<file path="src/rtl/alien_fleet_if.sv">
// Missile-hit request/report bundle between a shooter (master) and the alien fleet (slave).
interface alien_fleet_if;
    logic       hit_valid;
    logic [9:0] hit_x;
    logic [9:0] hit_y;
    logic       hit_ready;
    logic       hit_ack;
    logic       hit_miss;
    logic [5:0] killed_idx;

    modport master (
        output hit_valid, hit_x, hit_y,
        input  hit_ready, hit_ack, hit_miss, killed_idx
    );

    modport slave (
        input  hit_valid, hit_x, hit_y,
        output hit_ready, hit_ack, hit_miss, killed_idx
    );
endinterface

</file>
<file path="src/rtl/alien_fleet.sv">
// 4x9 alien fleet: frame-paced marching/dropping plus a serial hit scanner over all 36 aliens.
// Optional feature macro ALIEN_SPEEDUP_EN halves the step period once 9 or fewer aliens remain.
module alien_fleet #(
    parameter int STEP_PERIOD = 8,
    parameter int STEP_X      = 4,
    parameter int STEP_Y      = 10,
    parameter int X_MIN       = 10,
    parameter int X_MAX       = 630,
    parameter int Y_LIMIT     = 400,
    parameter int X_START     = 20,
    parameter int Y_START     = 40
) (
    input  logic                clk,
    input  logic                rst_n,
    input  logic                frameTick,
    input  logic                restart,
    alien_fleet_if.slave        hit,
    output logic [9:0]          xAlien,
    output logic [9:0]          yAlien,
    output logic [35:0]         alive,
    output logic                allDead,
    output logic                reachedBottom
);

    typedef enum logic {IDLE = 1'b0, SCAN = 1'b1} state_t;

    localparam logic [15:0] PERIOD_FULL = 16'(STEP_PERIOD);
    localparam logic [15:0] PERIOD_FAST = ((STEP_PERIOD >> 1) < 1) ? 16'd1 : 16'(STEP_PERIOD >> 1);

    state_t      state_q, state_d;
    logic [5:0]  idx_q, idx_d;
    logic [1:0]  row_q, row_d;
    logic [3:0]  col_q, col_d;
    logic [9:0]  hx_q, hx_d, hy_q, hy_d;
    logic [9:0]  x_q, x_d, y_q, y_d;
    logic        dir_left_q, dir_left_d;
    logic [35:0] alive_q, alive_d;
    logic [15:0] cnt_q, cnt_d;
    logic        pending_q, pending_d;
    logic        ack_q, ack_d, miss_q, miss_d;
    logic [5:0]  kidx_q, kidx_d;
    logic        bottom_q, bottom_d;

    logic [15:0] period_s;
    logic [11:0] lx_s, ly_s, hx_s, hy_s, x_ext_s;
    logic        match_s, step_now_s, frozen_s, period_done_s, all_dead_s;

`ifdef ALIEN_SPEEDUP_EN
    function automatic logic [5:0] count_alive(input logic [35:0] v);
        logic [5:0] n;
        n = 6'd0;
        for (int k = 0; k < 36; k++) begin
            n = n + {5'd0, v[k]};
        end
        return n;
    endfunction

    assign period_s = (count_alive(alive_q) <= 6'd9) ? PERIOD_FAST : PERIOD_FULL;
`else
    assign period_s = PERIOD_FULL;
`endif

    // Extended to 12 bits so the box and edge compares never wrap.
    assign x_ext_s    = {2'b00, x_q};
    assign lx_s       = x_ext_s + 12'(col_q) * 12'd40;
    assign ly_s       = {2'b00, y_q} + 12'(row_q) * 12'd20;
    assign hx_s       = {2'b00, hx_q};
    assign hy_s       = {2'b00, hy_q};
    assign match_s    = alive_q[idx_q] && (hx_s > lx_s) && (hx_s < lx_s + 12'd20)
                        && (hy_s > ly_s) && (hy_s < ly_s + 12'd10);
    assign all_dead_s = (alive_q == 36'd0);
    assign frozen_s   = all_dead_s || bottom_q;
    assign step_now_s = (state_q == IDLE) && pending_q;

    // Next-state logic: frame pacing, fleet motion and the hit-scan FSM.
    always_comb begin
        state_d       = state_q;
        idx_d         = idx_q;
        row_d         = row_q;
        col_d         = col_q;
        hx_d          = hx_q;
        hy_d          = hy_q;
        x_d           = x_q;
        y_d           = y_q;
        dir_left_d    = dir_left_q;
        alive_d       = alive_q;
        cnt_d         = cnt_q;
        ack_d         = 1'b0;
        miss_d        = 1'b0;
        kidx_d        = kidx_q;
        period_done_s = 1'b0;

        if (frameTick) begin
            if (cnt_q + 16'd1 >= period_s) begin
                cnt_d         = 16'd0;
                period_done_s = 1'b1;
            end else begin
                cnt_d = cnt_q + 16'd1;
            end
        end else begin
            cnt_d = cnt_q;
        end
        pending_d = (pending_q && !step_now_s) || period_done_s;

        if (step_now_s && !frozen_s) begin
            if (!dir_left_q) begin
                if (x_ext_s + 12'(STEP_X) + 12'd340 > 12'(X_MAX)) begin
                    y_d        = y_q + 10'(STEP_Y);
                    dir_left_d = 1'b1;
                end else begin
                    x_d = x_q + 10'(STEP_X);
                end
            end else begin
                if (x_ext_s < 12'(X_MIN) + 12'(STEP_X)) begin
                    y_d        = y_q + 10'(STEP_Y);
                    dir_left_d = 1'b0;
                end else begin
                    x_d = x_q - 10'(STEP_X);
                end
            end
        end else begin
            x_d = x_q;
        end

        case (state_q)
            IDLE: begin
                if (hit.hit_valid) begin
                    hx_d    = hit.hit_x;
                    hy_d    = hit.hit_y;
                    idx_d   = 6'd0;
                    row_d   = 2'd0;
                    col_d   = 4'd0;
                    state_d = SCAN;
                end else begin
                    state_d = IDLE;
                end
            end
            SCAN: begin
                if (match_s) begin
                    alive_d[idx_q] = 1'b0;
                    ack_d          = 1'b1;
                    kidx_d         = idx_q;
                    state_d        = IDLE;
                end else if (idx_q == 6'd35) begin
                    miss_d  = 1'b1;
                    state_d = IDLE;
                end else begin
                    idx_d = idx_q + 6'd1;
                    if (col_q == 4'd8) begin
                        col_d = 4'd0;
                        row_d = row_q + 2'd1;
                    end else begin
                        col_d = col_q + 4'd1;
                    end
                end
            end
            default: state_d = IDLE;
        endcase

        bottom_d = bottom_q || ({2'b00, y_q} + 12'd70 >= 12'(Y_LIMIT));
    end

    // State register; restart returns everything to the reset state synchronously.
    always_ff @(posedge clk or negedge rst_n) begin
        if (!rst_n) begin
            state_q <= IDLE;       idx_q <= 6'd0;       row_q <= 2'd0;   col_q <= 4'd0;
            hx_q <= 10'd0;         hy_q <= 10'd0;
            x_q <= 10'(X_START);   y_q <= 10'(Y_START); dir_left_q <= 1'b0;
            alive_q <= {36{1'b1}}; cnt_q <= 16'd0;      pending_q <= 1'b0;
            ack_q <= 1'b0;         miss_q <= 1'b0;      kidx_q <= 6'd0;  bottom_q <= 1'b0;
        end else if (restart) begin
            state_q <= IDLE;       idx_q <= 6'd0;       row_q <= 2'd0;   col_q <= 4'd0;
            hx_q <= 10'd0;         hy_q <= 10'd0;
            x_q <= 10'(X_START);   y_q <= 10'(Y_START); dir_left_q <= 1'b0;
            alive_q <= {36{1'b1}}; cnt_q <= 16'd0;      pending_q <= 1'b0;
            ack_q <= 1'b0;         miss_q <= 1'b0;      kidx_q <= 6'd0;  bottom_q <= 1'b0;
        end else begin
            state_q <= state_d;    idx_q <= idx_d;      row_q <= row_d;  col_q <= col_d;
            hx_q <= hx_d;          hy_q <= hy_d;
            x_q <= x_d;            y_q <= y_d;          dir_left_q <= dir_left_d;
            alive_q <= alive_d;    cnt_q <= cnt_d;      pending_q <= pending_d;
            ack_q <= ack_d;        miss_q <= miss_d;    kidx_q <= kidx_d; bottom_q <= bottom_d;
        end
    end

    assign hit.hit_ready  = (state_q == IDLE);
    assign hit.hit_ack    = ack_q;
    assign hit.hit_miss   = miss_q;
    assign hit.killed_idx = kidx_q;
    assign xAlien         = x_q;
    assign yAlien         = y_q;
    assign alive          = alive_q;
    assign allDead        = all_dead_s;
    assign reachedBottom  = bottom_q;

endmodule

</file>
<file path="src/flat_wrapper.sv">
// flat-port wrapper written by rule: the top's interface ports become plain ports
module alien_fleet_flat 
#(
    parameter int STEP_PERIOD = 8,
    parameter int STEP_X      = 4,
    parameter int STEP_Y      = 10,
    parameter int X_MIN       = 10,
    parameter int X_MAX       = 630,
    parameter int Y_LIMIT     = 400,
    parameter int X_START     = 20,
    parameter int Y_START     = 40
)
  (clk, rst_n, frameTick, restart, xAlien, yAlien, alive, allDead, reachedBottom, hit_hit_valid, hit_hit_x, hit_hit_y, hit_hit_ready, hit_hit_ack, hit_hit_miss, hit_killed_idx);
  alien_fleet_if hit_i ();
  input  logic clk;
  input  logic rst_n;
  input  logic frameTick;
  input  logic restart;
  output logic [9:0] xAlien;
  output logic [9:0] yAlien;
  output logic [35:0] alive;
  output logic allDead;
  output logic reachedBottom;
  input wire logic [$bits(hit_i.hit_valid)-1:0] hit_hit_valid;
  input wire logic [$bits(hit_i.hit_x)-1:0] hit_hit_x;
  input wire logic [$bits(hit_i.hit_y)-1:0] hit_hit_y;
  output wire logic [$bits(hit_i.hit_ready)-1:0] hit_hit_ready;
  output wire logic [$bits(hit_i.hit_ack)-1:0] hit_hit_ack;
  output wire logic [$bits(hit_i.hit_miss)-1:0] hit_hit_miss;
  output wire logic [$bits(hit_i.killed_idx)-1:0] hit_killed_idx;
  assign hit_i.hit_valid = hit_hit_valid;
  assign hit_i.hit_x = hit_hit_x;
  assign hit_i.hit_y = hit_hit_y;
  assign hit_hit_ready = hit_i.hit_ready;
  assign hit_hit_ack = hit_i.hit_ack;
  assign hit_hit_miss = hit_i.hit_miss;
  assign hit_killed_idx = hit_i.killed_idx;
  alien_fleet #(.STEP_PERIOD(STEP_PERIOD), .STEP_X(STEP_X), .STEP_Y(STEP_Y), .X_MIN(X_MIN), .X_MAX(X_MAX), .Y_LIMIT(Y_LIMIT), .X_START(X_START), .Y_START(Y_START)) u_core (.clk(clk), .rst_n(rst_n), .frameTick(frameTick), .restart(restart), .hit(hit_i), .xAlien(xAlien), .yAlien(yAlien), .alive(alive), .allDead(allDead), .reachedBottom(reachedBottom));
endmodule
</file>
<file path="config.mk">
export PLATFORM = ihp-sg13g2
export DESIGN_NAME = alien_fleet_flat
export DESIGN_NICKNAME = d
export VERILOG_FILES = /design/src/rtl/alien_fleet_if.sv /design/src/rtl/alien_fleet.sv /design/src/flat_wrapper.sv
export SDC_FILE = /design/constraint.sdc
export NUM_CORES = 1
export LEC_CHECK = 0
export ABC_AREA = 1
export BUFFER_PORTS_ARGS = -buffer_cell sg13g2_buf_4
export CAP_MARGIN = 20
export CELL_PAD_IN_SITES_DETAIL_PLACEMENT = 1
export CELL_PAD_IN_SITES_GLOBAL_PLACEMENT = 2
export CORE_MARGIN = 25
export CORE_UTILIZATION = 36
export CTS_CLUSTER_SIZE = 4
export DETAILED_ROUTE_END_ITERATION = 7
export GPL_TIMING_DRIVEN = 0
export PLACE_DENSITY_LB_ADDON = 0.08
export SETUP_SLACK_MARGIN = 0.05
export SLEW_MARGIN = 20
export SYNTH_ARGS = -nofsm -noshare
export SYNTH_HDL_FRONTEND = slang
export SYNTH_SLANG_ARGS = --single-unit
</file>
<file path="constraint.sdc">
create_clock -name clk -period 2.35 [get_ports clk]
set_input_delay 0.5875 -clock clk [delete_from_list [all_inputs] [get_ports clk]]
set_output_delay 0.5875 -clock clk [all_outputs]
set_load 0.01 [all_outputs]
</file>
==> results of run 1 <==
[cell families (layout without fill, tap and decap cells)]
group	after synthesis	count (layout)	synth area share
other	1	3	0.000588
AOI/OAI and AO/OA	152	152	0.114
buffers and inverters	180	447	0.120
DFF	100	100	0.397
and+or+nand+nor	514	514	0.340
xor gates and xnor gates	25	25	0.0294
[worst max-delay path: cells and delay by family (launching register included)]
| kind | cells | cell delay, ns |
|---|---|---|
| flops | 1 | 0.19 |
| xor+xnor | 1 | 0.14 |
| buf+inv | 25 | 1.83 |
| compound gates | 1 | 0.04 |
| simple gates | 4 | 0.28 |
[per-stage QoR]
stage / setup TNS, ns / hold slack, ns / worst slack, ns / std cells / cell area [sq um]
6_report: -0.652 / 0.291 / -0.263 / 1241 / 16200
5_1_grt: -10.10 / 0.310 / -0.516 / 1241 / 16200
4_1_cts: -2.00 / 0.295 / -0.122 / 1193 / 15600
3_5_place_dp: -44.97 / 0.285 / -1.17 / 1109 / 14000
3_3_place_gp: -5.21 / 0.275 / -0.157 / 1061 / 13600
2_1_floorplan: 0 / 0.265 / 0.418 / 974 / 12400
[Yosys cell counts (7+ instances only)]
cell type,instances
nand2_2,18
nor2b_1,7
nor2_1,64
nand3b_1,8
nand4_1,13
nand2b_1,27
dfrbpq_1,100
o21ai_1,108
inv_1,125
buf_1,19
nand2_1,275
inv_2,7
a21oi_1,36
xnor2_1,19
nand3_1,60
buf_8,12
nor3_1,25
[metal layers]
metal,GRT usage,vias to the layer above
Metal4,0.00309,0
Metal3,0.125,101
Metal5,0,-
Metal1,-,3682
Metal2,0.203,3186
[cell usage in the layout (no fill, tap or decap), types with 2 or more instances in the layout]
cell / netlist / routed
a21oi_1: 36 / 31
a21oi_2: 2 / 7
a22oi_1: 5 / 5
buf_1: 19 / 140
buf_16: 3 / 24
buf_2: 5 / 15
buf_4: 6 / 96
buf_8: 12 / 25
dfrbpq_1: 100 / 94
dfrbpq_2: 0 / 6
inv_1: 125 / 133
inv_2: 7 / 10
inv_4: 2 / 2
nand2_1: 275 / 236
nand2_2: 18 / 57
nand2b_1: 27 / 27
nand3_1: 60 / 60
nand3b_1: 8 / 8
nand4_1: 13 / 13
nor2_1: 64 / 52
nor2_2: 5 / 17
nor2b_1: 7 / 5
nor2b_2: 1 / 3
nor3_1: 25 / 22
nor3_2: 5 / 8
nor4_1: 3 / 3
o21ai_1: 108 / 108
tielo: 1 / 3
xnor2_1: 19 / 19
xor2_1: 6 / 6
[flip-flops by register name, summed over array words and instances, names as in the netlist, 3 cells and up]
register               count
u_core.hx_q               10
u_core.hy_q               10
u_core.xAlien              8
u_core.idx_q               6
u_core.yAlien              9
u_core.alive              36
u_core.col_q               4
u_core.cnt_q               3
u_core.hit.killed_idx      6
[power groups by stage]
stage	Sequential, uW	Clock [uW]	Combinational, uW
2_1_floorplan	2390	0	353
3_3_place_gp	2400	0	522
3_5_place_dp	2400	0	550
5_1_grt	2380	1710	777
6_report	2380	1620	707
4_1_cts	2380	1640	659
[final cells by class]
| cell class | instances | share of cell area |
|---|---|---|
| clock inverter | 12 | 0.00402 |
| buffer | 45 | 0.0425 |
| timing repair buffer | 238 | 0.172 |
| inverter | 135 | 0.0496 |
| clock buffer | 17 | 0.0462 |
| sequential | 100 | 0.303 |
| tie | 3 | 0.00134 |
| multi-input combinational | 691 | 0.382 |
[final timing paths]
| kind | startpoint | endpoint | slack (ns) | cells past startpoint |
|---|---|---|---|---|
| hold reg to reg | u_core.hy_q[1] | u_core.hy_q[1] | 0.29 | 2 |
| setup / recovery | u_core.col_q[0] | u_core.col_q[3] | -0.26 | 31 |
| max in group asynchronous | rst_n | u_core.alive[13] | 1.05 | 4 |
| setup reg to reg | u_core.col_q[0] | u_core.col_q[3] | -0.26 | 31 |
| hold / removal | u_core.hy_q[1] | u_core.hy_q[1] | 0.29 | 2 |
| min in group asynchronous | rst_n | u_core.xAlien[7] | 0.70 | 2 |
[timing repair]
item,CTS,global route
hold buffers,0,0
setup buffers,55,48
gates resized for setup,77,55
endpoints found under the setup margin,57,59
pin swaps,37,55
==> out/results.txt, run 1 <==
Run status - complete, but fails checks
Failing checks - max-fanout violations, negative setup slack
Comb pwr share - 0.150
Metal4 wire length - 1.37 mm
Remaining global-route overflow - 0
DRT iter0 DRCs - 275
Worst relative slew slack - 0.828
Worst setup SP type - flip-flop
Core area - 33400 sq um
First-pass GRT wire length - 50.6 mm
Number of nets in the layout - 1256
CTS Buf Count - 17
PD cells - 290 nW/um^2
Vias/cell - 5.62
CP max stage cell - dfrbpq_2
Ranking of synthesized cells by area - dfrbpq_1, nand2_1, o21ai_1
Flop pwr share - 0.506
Fillcell total - 2439
WL Metal2 - 18.5 mm
YS warnings - 1
Max layer used - Metal4
FMAX - 0.383 GHz
Routability cong. - 0.493
RSZ-0062 raised after global routing - yes
Sequential share of the synthesized area - 0.397
Final period utilization - 1.11
Total track usage - 0.0806
Initial Util - 0.369
Vias - 6969
Metal3 WL - 14.4 mm
Largest area contributor in the netlist - dfrbpq_1
Most frequent CP cell - buf_1
Pleak - 1.06 uW
# setup viols final - 21
Crit path kind - flip-flop to flip-flop
CTS Buffer Depth - 2
Max Fanout on Critical Path - 8
Worst IR drop on VDD - 9110 uV
Mapped Area - 12300 sq um
Initial antenna violation count - 0
Yosys top cell area share - 0.397
Tot Pwr - 4710 uW
IO Port Bufs - 87
Final WS setup - -0.263 ns
Main synth FF type - dfrbpq_1
CP required - 2.53 ns
Wire per inst - 27.6 um
CTS clk-pin slew, worst paths - 0.03 ns
# rows - 48
CTS tree - built
Post-DRT Antenna Nets - 0
Sink Count - 100
Worst-margin pin slew - 0.431 ns
Clock power share - 0.344
Clk Latency, worst-skew pair - 0.30 ns
Final hold vios - 0
Chip height - 235 um
Max-fanout violation count - 1
Post-synth cell types - 34
Slew Limit Fails - 0
Tap Cells - 0
Crit end category - flip-flop
Io pins - 92
Full die area - 55300 sq um
CP peak stage delay - 0.19 ns
Routed WL - 34.3 mm
Sequential cell area - 4910 sq um
Share of layout cells above drive strength 1 - 0.220
NetSw - 1000 uW
Mapped Cells - 972
Cell Int Power - 3700 uW
Max Cap Viol - 0
Min Tclk post-route - 2.61 ns
Footprint of the multi-input gates - 6200 sq um
Clk_skew - 0.00515 ns
Switch share - 0.213
Number of global-route vias before repair - 7443
Hpwl dp - 25.8 mm
Synthesized flop and latch total - 100
Root Buffer Master - buf_8
Drt first pass iters - 4
N_diodes - 0
Worst Hold Class - flip-flop to flip-flop
Pin count of the biggest net entering global routing - 17
Mapped Avg Cell Area - 12.7 sq um
Die W - 235 um
Post-layout util - 0.485
Layout Area Growth over Synthesis - 31.5%
Post-route DRC violation count - 0
CP arrival - 2.79 ns
Max H-tree Level - 4
Power figures use the tool's default switching activity.
==> run 2, diff against run 1 <==
==> constraint.sdc (replaced) <==
create_clock -name clk -period 2.6 [get_ports clk]
set_input_delay 0.65 -clock clk [delete_from_list [all_inputs] [get_ports clk]]
set_output_delay 0.65 -clock clk [all_outputs]
set_load 0.01 [all_outputs]
==> run 2 against run 1 <==
- the flow finishes with violations (max-fanout violations)
- design area shrank 1.8%
- combinational power shrank 10%
- non-clock buffer count shrank 28
- first-iteration DRC count grew 8.4%
- critical path depth shrank 6
- sequential share of layout area grew 0.52 points
- largest cell class unchanged
==> out/results.txt, run 2 (synthesized netlist as in run 1, its figures left out) <==
Worst Reg-to-Reg Cells - 25 (-19%)
Max-fanout violation count - 1 (unchanged)
Number of nets in the layout - 1228 (-2.2%)
Post-route DRC violation count - 0 (unchanged)
Switch share - 0.212 (-0.000860)
Full die area - 55300 sq um (unchanged)
Commonest non-fill, non-tap cell in the layout - nand2_1
IO Port Bufs - 87 (unchanged)
Die W - 235 um (unchanged)
Share of layout cells above drive strength 1 - 0.204 (-0.0155)
Wire per inst - 27.5 um (-0.35%)
Core area - 33400 sq um (unchanged)
Worst r2r dst - u_core.alive[30]
Drt first pass iters - 4 (unchanged)
N_diodes - 0 (unchanged)
R2r startpoint - u_core.yAlien[3]
CP required - 2.77 ns (+0.24 ns)
Crit path kind - flip-flop to flip-flop
Min Tclk post-route - 2.41 ns (-0.203 ns)
Vias/cell - 5.67 (+0.96%)
First-pass GRT wire length - 50.4 mm (-0.43%)
CTS Buffer Depth - 2 (unchanged)
CTS tree - built
CTS Buf Count - 17 (unchanged)
Routed WL - 33.4 mm (-2.6%)
Flop pwr share - 0.507 (about the same)
CP arrival - 2.58 ns (-0.21 ns)
Final period utilization - 0.927 (-0.185)
Failing checks - max-fanout violations
Worst Hold Class - flip-flop to flip-flop
Initial Util - 0.369 (unchanged)
Worst relative slew slack - 0.827 (-0.00152)
Post-layout util - 0.477 (-0.00852)
# setup viols final - 0 (-100%)
DP Cell Count - 1109 (unchanged)
Hold Path Stages - 2 (unchanged)
Comb pwr share - 0.150 (about the same)
Hold Path End - u_core.hy_q[1]
Non-filler cells in the finished layout - 1213 (-2.3%)
Pleak - 1.08 uW (+1.8%)
# rows - 48 (unchanged)
Worst IR drop on VDD - 3550 uV (-61%)
GR Util Metal4 - 0.00309 (unchanged)
Hpwl dp - 25.8 mm (unchanged)
Max reg flops - 36 (unchanged)
Routability cong. - 0.493 (unchanged)
Number of global-route vias before repair - 7379 (-0.86%)
RSZ-0062 raised after global routing - yes
Layout Area Growth over Synthesis - 29.2%
Vias - 6877 (-1.3%)
Fillcell total - 2439 (unchanged)
Most frequent cells in the layout - nand2_1, inv_1, buf_1, o21ai_1, dfrbpq_1
Remaining global-route overflow - 0 (unchanged)
Clock power share - 0.344 (about the same)
Chip height - 235 um (unchanged)
Final hold vios - 0 (unchanged)
Max Fanout on Critical Path - 8 (unchanged)
GR peak layer - Metal2
Initial antenna violation count - 0 (unchanged)
DRT iter0 DRCs - 298 (+8.4%)
PD cells - 266 nW/um^2 (-8.2%)
Sink Count - 100 (unchanged)
Total track usage - 0.0804 (-0.000245)
Slew Limit Fails - 0 (unchanged)
Clk Latency, worst-skew pair - 0.30 ns (about the same)
Post-DRT Antenna Nets - 0 (unchanged)
Max H-tree Level - 4 (unchanged)
Run status - complete, but fails checks
GRT Metal3 Usage - 0.125 (about the same)
NetSw - 902 uW (-10%)
Max Cap Viol - 0 (unchanged)
FMAX - 0.415 GHz (+8.4%)
Worst-margin pin slew - 0.434 ns (+0.00382 ns)
Pin count of the biggest net entering global routing - 17 (unchanged)
Io pins - 92 (unchanged)
Hold Crit Start - u_core.hy_q[1]
Cell Int Power - 3340 uW (-9.7%)
Tap Cells - 0 (unchanged)
R2R Setup Slk - 0.19 ns (+0.45 ns)
Root Buffer Master - buf_8
Metal2 GRT Util - 0.202 (-0.00127)
Worst setup SP type - flip-flop
Crit end category - flip-flop
CTS clk-pin slew, worst paths - 0.03 ns (about the same)
Clk_skew - 0.00502 ns (-0.000126 ns)
==> run 2: cell types whose count changed in the layout (fill, tap and decap cells not counted), sizes merged <==
cell,delta
buf,-28
==> run 2: metal layers <==
metal / vias up / wire (um)
Metal5: - / 0
Metal1: 3628 / -
Metal3: 88 / 14300
Metal2: 3161 / 18300
Metal4: 0 / 874
==> run 2: worst max-delay path, cell delays in order (launching register included) <==
cell      delay [ns]
dfrbpq_1        0.17
buf_4           0.10
xnor2_1         0.15
xnor2_1         0.17
nand2_1         0.11
nand2_2         0.08
buf_1           0.08
buf_1           0.07
nand3_1         0.07
a21oi_1         0.09
nand2_1         0.06
nand2_1         0.04
nand2_1         0.06
nand3_1         0.05
nand2_1         0.09
nand2_2         0.06
nor2b_2         0.11
nand2_2         0.10
nor3_2          0.11
buf_8           0.11
buf_16          0.07
inv_16          0.02
buf_16          0.07
buf_16          0.07
buf_16          0.07
o21ai_1         0.10
==> run 2: power groups by stage <==
| stage | Combinational (uW) | Clock, uW | Sequential (uW) |
|---|---|---|---|
| global placement | 472 | 0 | 2170 |
| finish | 636 | 1460 | 2150 |
| floorplan | 319 | 0 | 2160 |
| detailed placement | 497 | 0 | 2170 |
| CTS | 556 | 1490 | 2150 |
| global route | 697 | 1540 | 2150 |
==> run 2: worst max path at each step <==
stage / startpoint / to / slack [ns] / cells after the start
floorplan: u_core.yAlien[2] / u_core.alive[31] / 0.67 / 20
global placement: u_core.idx_q[2] / u_core.alive[9] / 0.09 / 22
detailed placement: u_core.idx_q[0] / u_core.alive[30] / -0.92 / 28
CTS: u_core.row_q[0] / u_core.alive[10] / 0.06 / 22
global route: u_core.yAlien[3] / u_core.alive[30] / -0.004 / 25
finish: u_core.yAlien[3] / u_core.alive[30] / 0.19 / 25
==> run 2: final cells by class <==
cell class              instances  area, sq um  area share
repair buffers                210         2590       0.162
plain buffers                  45          689      0.0432
flip-flops and latches        100         4910       0.308
clock inverters                12         65.3     0.00410
tie cells                       3         21.8     0.00137
multi-input cells             691         6130       0.384
clock buffers                  17          749      0.0470
inverters                     135          797      0.0500
==> run 2: through the flow <==
stage | total power, uW | TNS [ns] | instance area (sq um) | setup WS, ns | hold slack, ns
after floorplan | 2480 | 0 | 12400 | 0.668 | 0.265
after global placement | 2640 | 0 | 13600 | 0.0933 | 0.275
after detailed placement | 2670 | -31.14 | 14000 | -0.921 | 0.285
after CTS | 4190 | 0 | 15300 | 0.0553 | 0.295
after global routing | 4390 | -0.00392 | 15900 | -0.00392 | 0.310
final | 4250 | 0 | 15900 | 0.190 | 0.291
==> run 2: repair_timing <==
action / in CTS / in global routing
gates resized for setup: 55 / 50
setup buffers: 42 / 33
setup endpoints to repair: 55 / 51
pin swaps: 26 / 44
hold buffers: 0 / 0
hold endpoints to repair: 0 / 0
==> run 3, diff against run 2 <==
--- a/config.mk
+++ b/config.mk
@@ -10,12 +10,13 @@
 export CAP_MARGIN = 20
 export CELL_PAD_IN_SITES_DETAIL_PLACEMENT = 1
 export CELL_PAD_IN_SITES_GLOBAL_PLACEMENT = 2
-export CORE_MARGIN = 25
+export CORE_MARGIN = 35
 export CORE_UTILIZATION = 36
 export CTS_CLUSTER_SIZE = 4
 export DETAILED_ROUTE_END_ITERATION = 7
 export GPL_TIMING_DRIVEN = 0
 export PLACE_DENSITY_LB_ADDON = 0.08
+export RECOVER_POWER = 25
 export SETUP_SLACK_MARGIN = 0.05
 export SLEW_MARGIN = 20
 export SYNTH_ARGS = -nofsm -noshare
==> run 3 against run 2 <==
- the flow still finishes with violations (max-fanout violations)
- sequential power is essentially flat
- sequential share of layout area about the same
- combinational power is 2% lower
- utilization is 0.17 points lower
- routed wire length is 3.4% higher
- total power is 0.38% lower
- non-clock buffer count down 5
- worst hold slack got worse by 0.0038 ns
- die area grew 18%
==> out/results.txt, run 3 (synthesized netlist as in run 1, its figures left out) <==
GR Util Metal4 - 0.000196 (-0.00290)
Io pins - 92 (unchanged)
N_diodes - 0 (unchanged)
Slew Limit Fails - 0 (unchanged)
Min Tclk post-route - 2.43 ns (+0.0205 ns)
Chip height - 255 um (+8.5%)
R2R Setup Slk - 0.17 ns (-0.02 ns)
Worst-margin pin slew - 0.412 ns (-0.0224 ns)
Initial Util - 0.368 (-0.000959)
R2r startpoint - u_core.row_q[0]
Vias - 6834 (-0.63%)
Sink Count - 100 (unchanged)
PD cells - 266 nW/um^2 (-0.27%)
NetSw - 894 uW (-0.88%)
Final hold vios - 0 (unchanged)
Clk_skew - 0.00385 ns (-0.00117 ns)
Clk Latency, worst-skew pair - 0.30 ns (about the same)
Hpwl dp - 26.9 mm (+4.2%)
Vias/cell - 5.66 (-0.21%)
CTS Buf Count - 17 (unchanged)
Die W - 255 um (+8.5%)
Post-DRT Antenna Nets - 0 (unchanged)
Most frequent CP cell - nand2_2
Switch share - 0.211 (-0.00108)
Final WS setup - 0.170 ns (-0.0205 ns)
Post-route DRC violation count - 0 (unchanged)
Final period utilization - 0.935 (+0.00789)
CTS Buffer Depth - 2 (unchanged)
Full die area - 65100 sq um (+18%)
Pleak - 1.08 uW (+0.55%)
Hold Path Stages - 2 (unchanged)
Wire per inst - 28.6 um (+3.9%)
Crit path kind - flip-flop to flip-flop
First-pass GRT wire length - 51.0 mm (+1.1%)
Tap Cells - 0 (unchanged)
# setup viols final - 0 (unchanged)
Worst Reg-to-Reg Cells - 27 (+8.0%)
CP required - 2.77 ns (about the same)
Max H-tree Level - 4 (unchanged)
DRT iter0 DRCs - 262 (-12%)
Remaining global-route overflow - 0 (unchanged)
Worst Hold Class - flip-flop to flip-flop
Worst relative slew slack - 0.836 (+0.00893)
GRT Metal3 Usage - 0.109 (-0.0162)
Max Fanout on Critical Path - 8 (unchanged)
Worst IR drop on VDD - 7370 uV (+110%)
CP arrival - 2.60 ns (+0.02 ns)
Core area - 33500 sq um (+0.26%)
Hold Path End - u_core.cnt_q[2]
# rows - 48 (unchanged)
Share of layout cells above drive strength 1 - 0.209 (+0.00499)
Hold Crit Start - u_core.cnt_q[2]
Clock power share - 0.344 (about the same)
Pin count of the biggest net entering global routing - 17 (unchanged)
Post-layout util - 0.475 (-0.00173)
Max-fanout violation count - 1 (unchanged)
Number of nets in the layout - 1223 (-0.41%)
Total track usage - 0.0684 (-0.0120)
CTS clk-pin slew, worst paths - 0.03 ns (about the same)
Drt first pass iters - 4 (unchanged)
Comb pwr share - 0.147 (-0.003)
Cell Int Power - 3330 uW (-0.24%)
Root Buffer Master - buf_8
Crit end category - flip-flop
Number of global-route vias before repair - 7204 (-2.4%)
Failing checks - max-fanout violations
Max Cap Viol - 0 (unchanged)
Flop pwr share - 0.508 (about the same)
Max reg flops - 36 (unchanged)
GR peak layer - Metal2
CP peak stage delay - 0.20 ns (+0.03 ns)
Most frequent cells in the layout - nand2_1, inv_1, o21ai_1, buf_1, dfrbpq_1
FMAX - 0.412 GHz (-0.84%)
CP max stage cell - dfrbpq_2
Worst setup SP type - flip-flop
Run status - complete, but fails checks
Dpl ws - -1.00 ns (-0.0810 ns)
Commonest non-fill, non-tap cell in the layout - nand2_1
Metal2 GRT Util - 0.170 (-0.0313)
CTS tree - built
Routed WL - 34.5 mm (+3.4%)
Routability cong. - 0.507 (+2.9%)
IO Port Bufs - 87 (unchanged)
Layout Area Growth over Synthesis - 29.0%
Initial antenna violation count - 0 (unchanged)
Worst r2r dst - u_core.alive[25]
Tot Pwr - 4230 uW (-0.38%)
run 3: cell count changes in the layout (fill, tap and decap cells not counted), sizes merged:
cell         change
buf              -6
dlygate4sd2      +1
run 3: final cells by class:
class,count,area [sq um]
Tie cell,3,21.8
Fill cell,2459,17600
Clock buffer,17,749
Timing Repair Buffer,205,2550
Multi-Input combinational cell,691,6150
Sequential cell,100,4900
Buffer,45,689
Clock inverter,12,65.3
Inverter,135,800
run 3: through the flow:
step	TNS, ns	area [sq um]	hold WS (ns)	cells
after global routing	-0.324	15900	0.312	1208
after floorplan	0	12400	0.265	974
after detailed placement	-33.81	14000	0.284	1109
after global placement	0	13600	0.277	1061
final	0	15900	0.287	1208
after CTS	0	15300	0.292	1169
run 3: worst max path at each step:
| stage | to | cells after the start | from |
|---|---|---|---|
| 6_report | u_core.alive[25] | 27 | u_core.row_q[0] |
| 5_1_grt | u_core.alive[17] | 27 | u_core.row_q[0] |
| 4_1_cts | u_core.alive[17] | 26 | u_core.row_q[0] |
| 3_5_place_dp | u_core.alive[30] | 28 | u_core.idx_q[0] |
| 3_3_place_gp | u_core.alive[15] | 22 | u_core.idx_q[2] |
| 2_1_floorplan | u_core.alive[31] | 20 | u_core.yAlien[2] |
run 3: power by group through the flow:
stage          Clock [uW]  Sequential (uW)  Combinational, uW
2_1_floorplan           0             2160                319
3_3_place_gp            0             2170                474
3_5_place_dp            0             2170                498
4_1_cts              1490             2150                553
5_1_grt              1550             2150                684
6_report             1460             2150                623
run 3: critical path: cells and delay by family, from the launching register on:
kind	cells	cell delay (ns)
simple gates	14	1.12
buf+inv	10	0.64
flops	1	0.20
compound gates	2	0.17
xor+xnor	1	0.15
run 3: metal layers:
metal / vias to the layer above / wire length, um
Metal1: 3619 / -
Metal2: 3134 / 18600
Metal3: 81 / 15100
Metal4: 0 / 818
Metal5: - / 0
run 3: timing repair:
item | 4_1_cts | 5_1_grt
hold buffers | 0 | 0
resized for setup | 47 | 62
pin swaps | 20 | 46
setup buffers | 31 | 41
endpoints found under the setup margin | 55 | 48
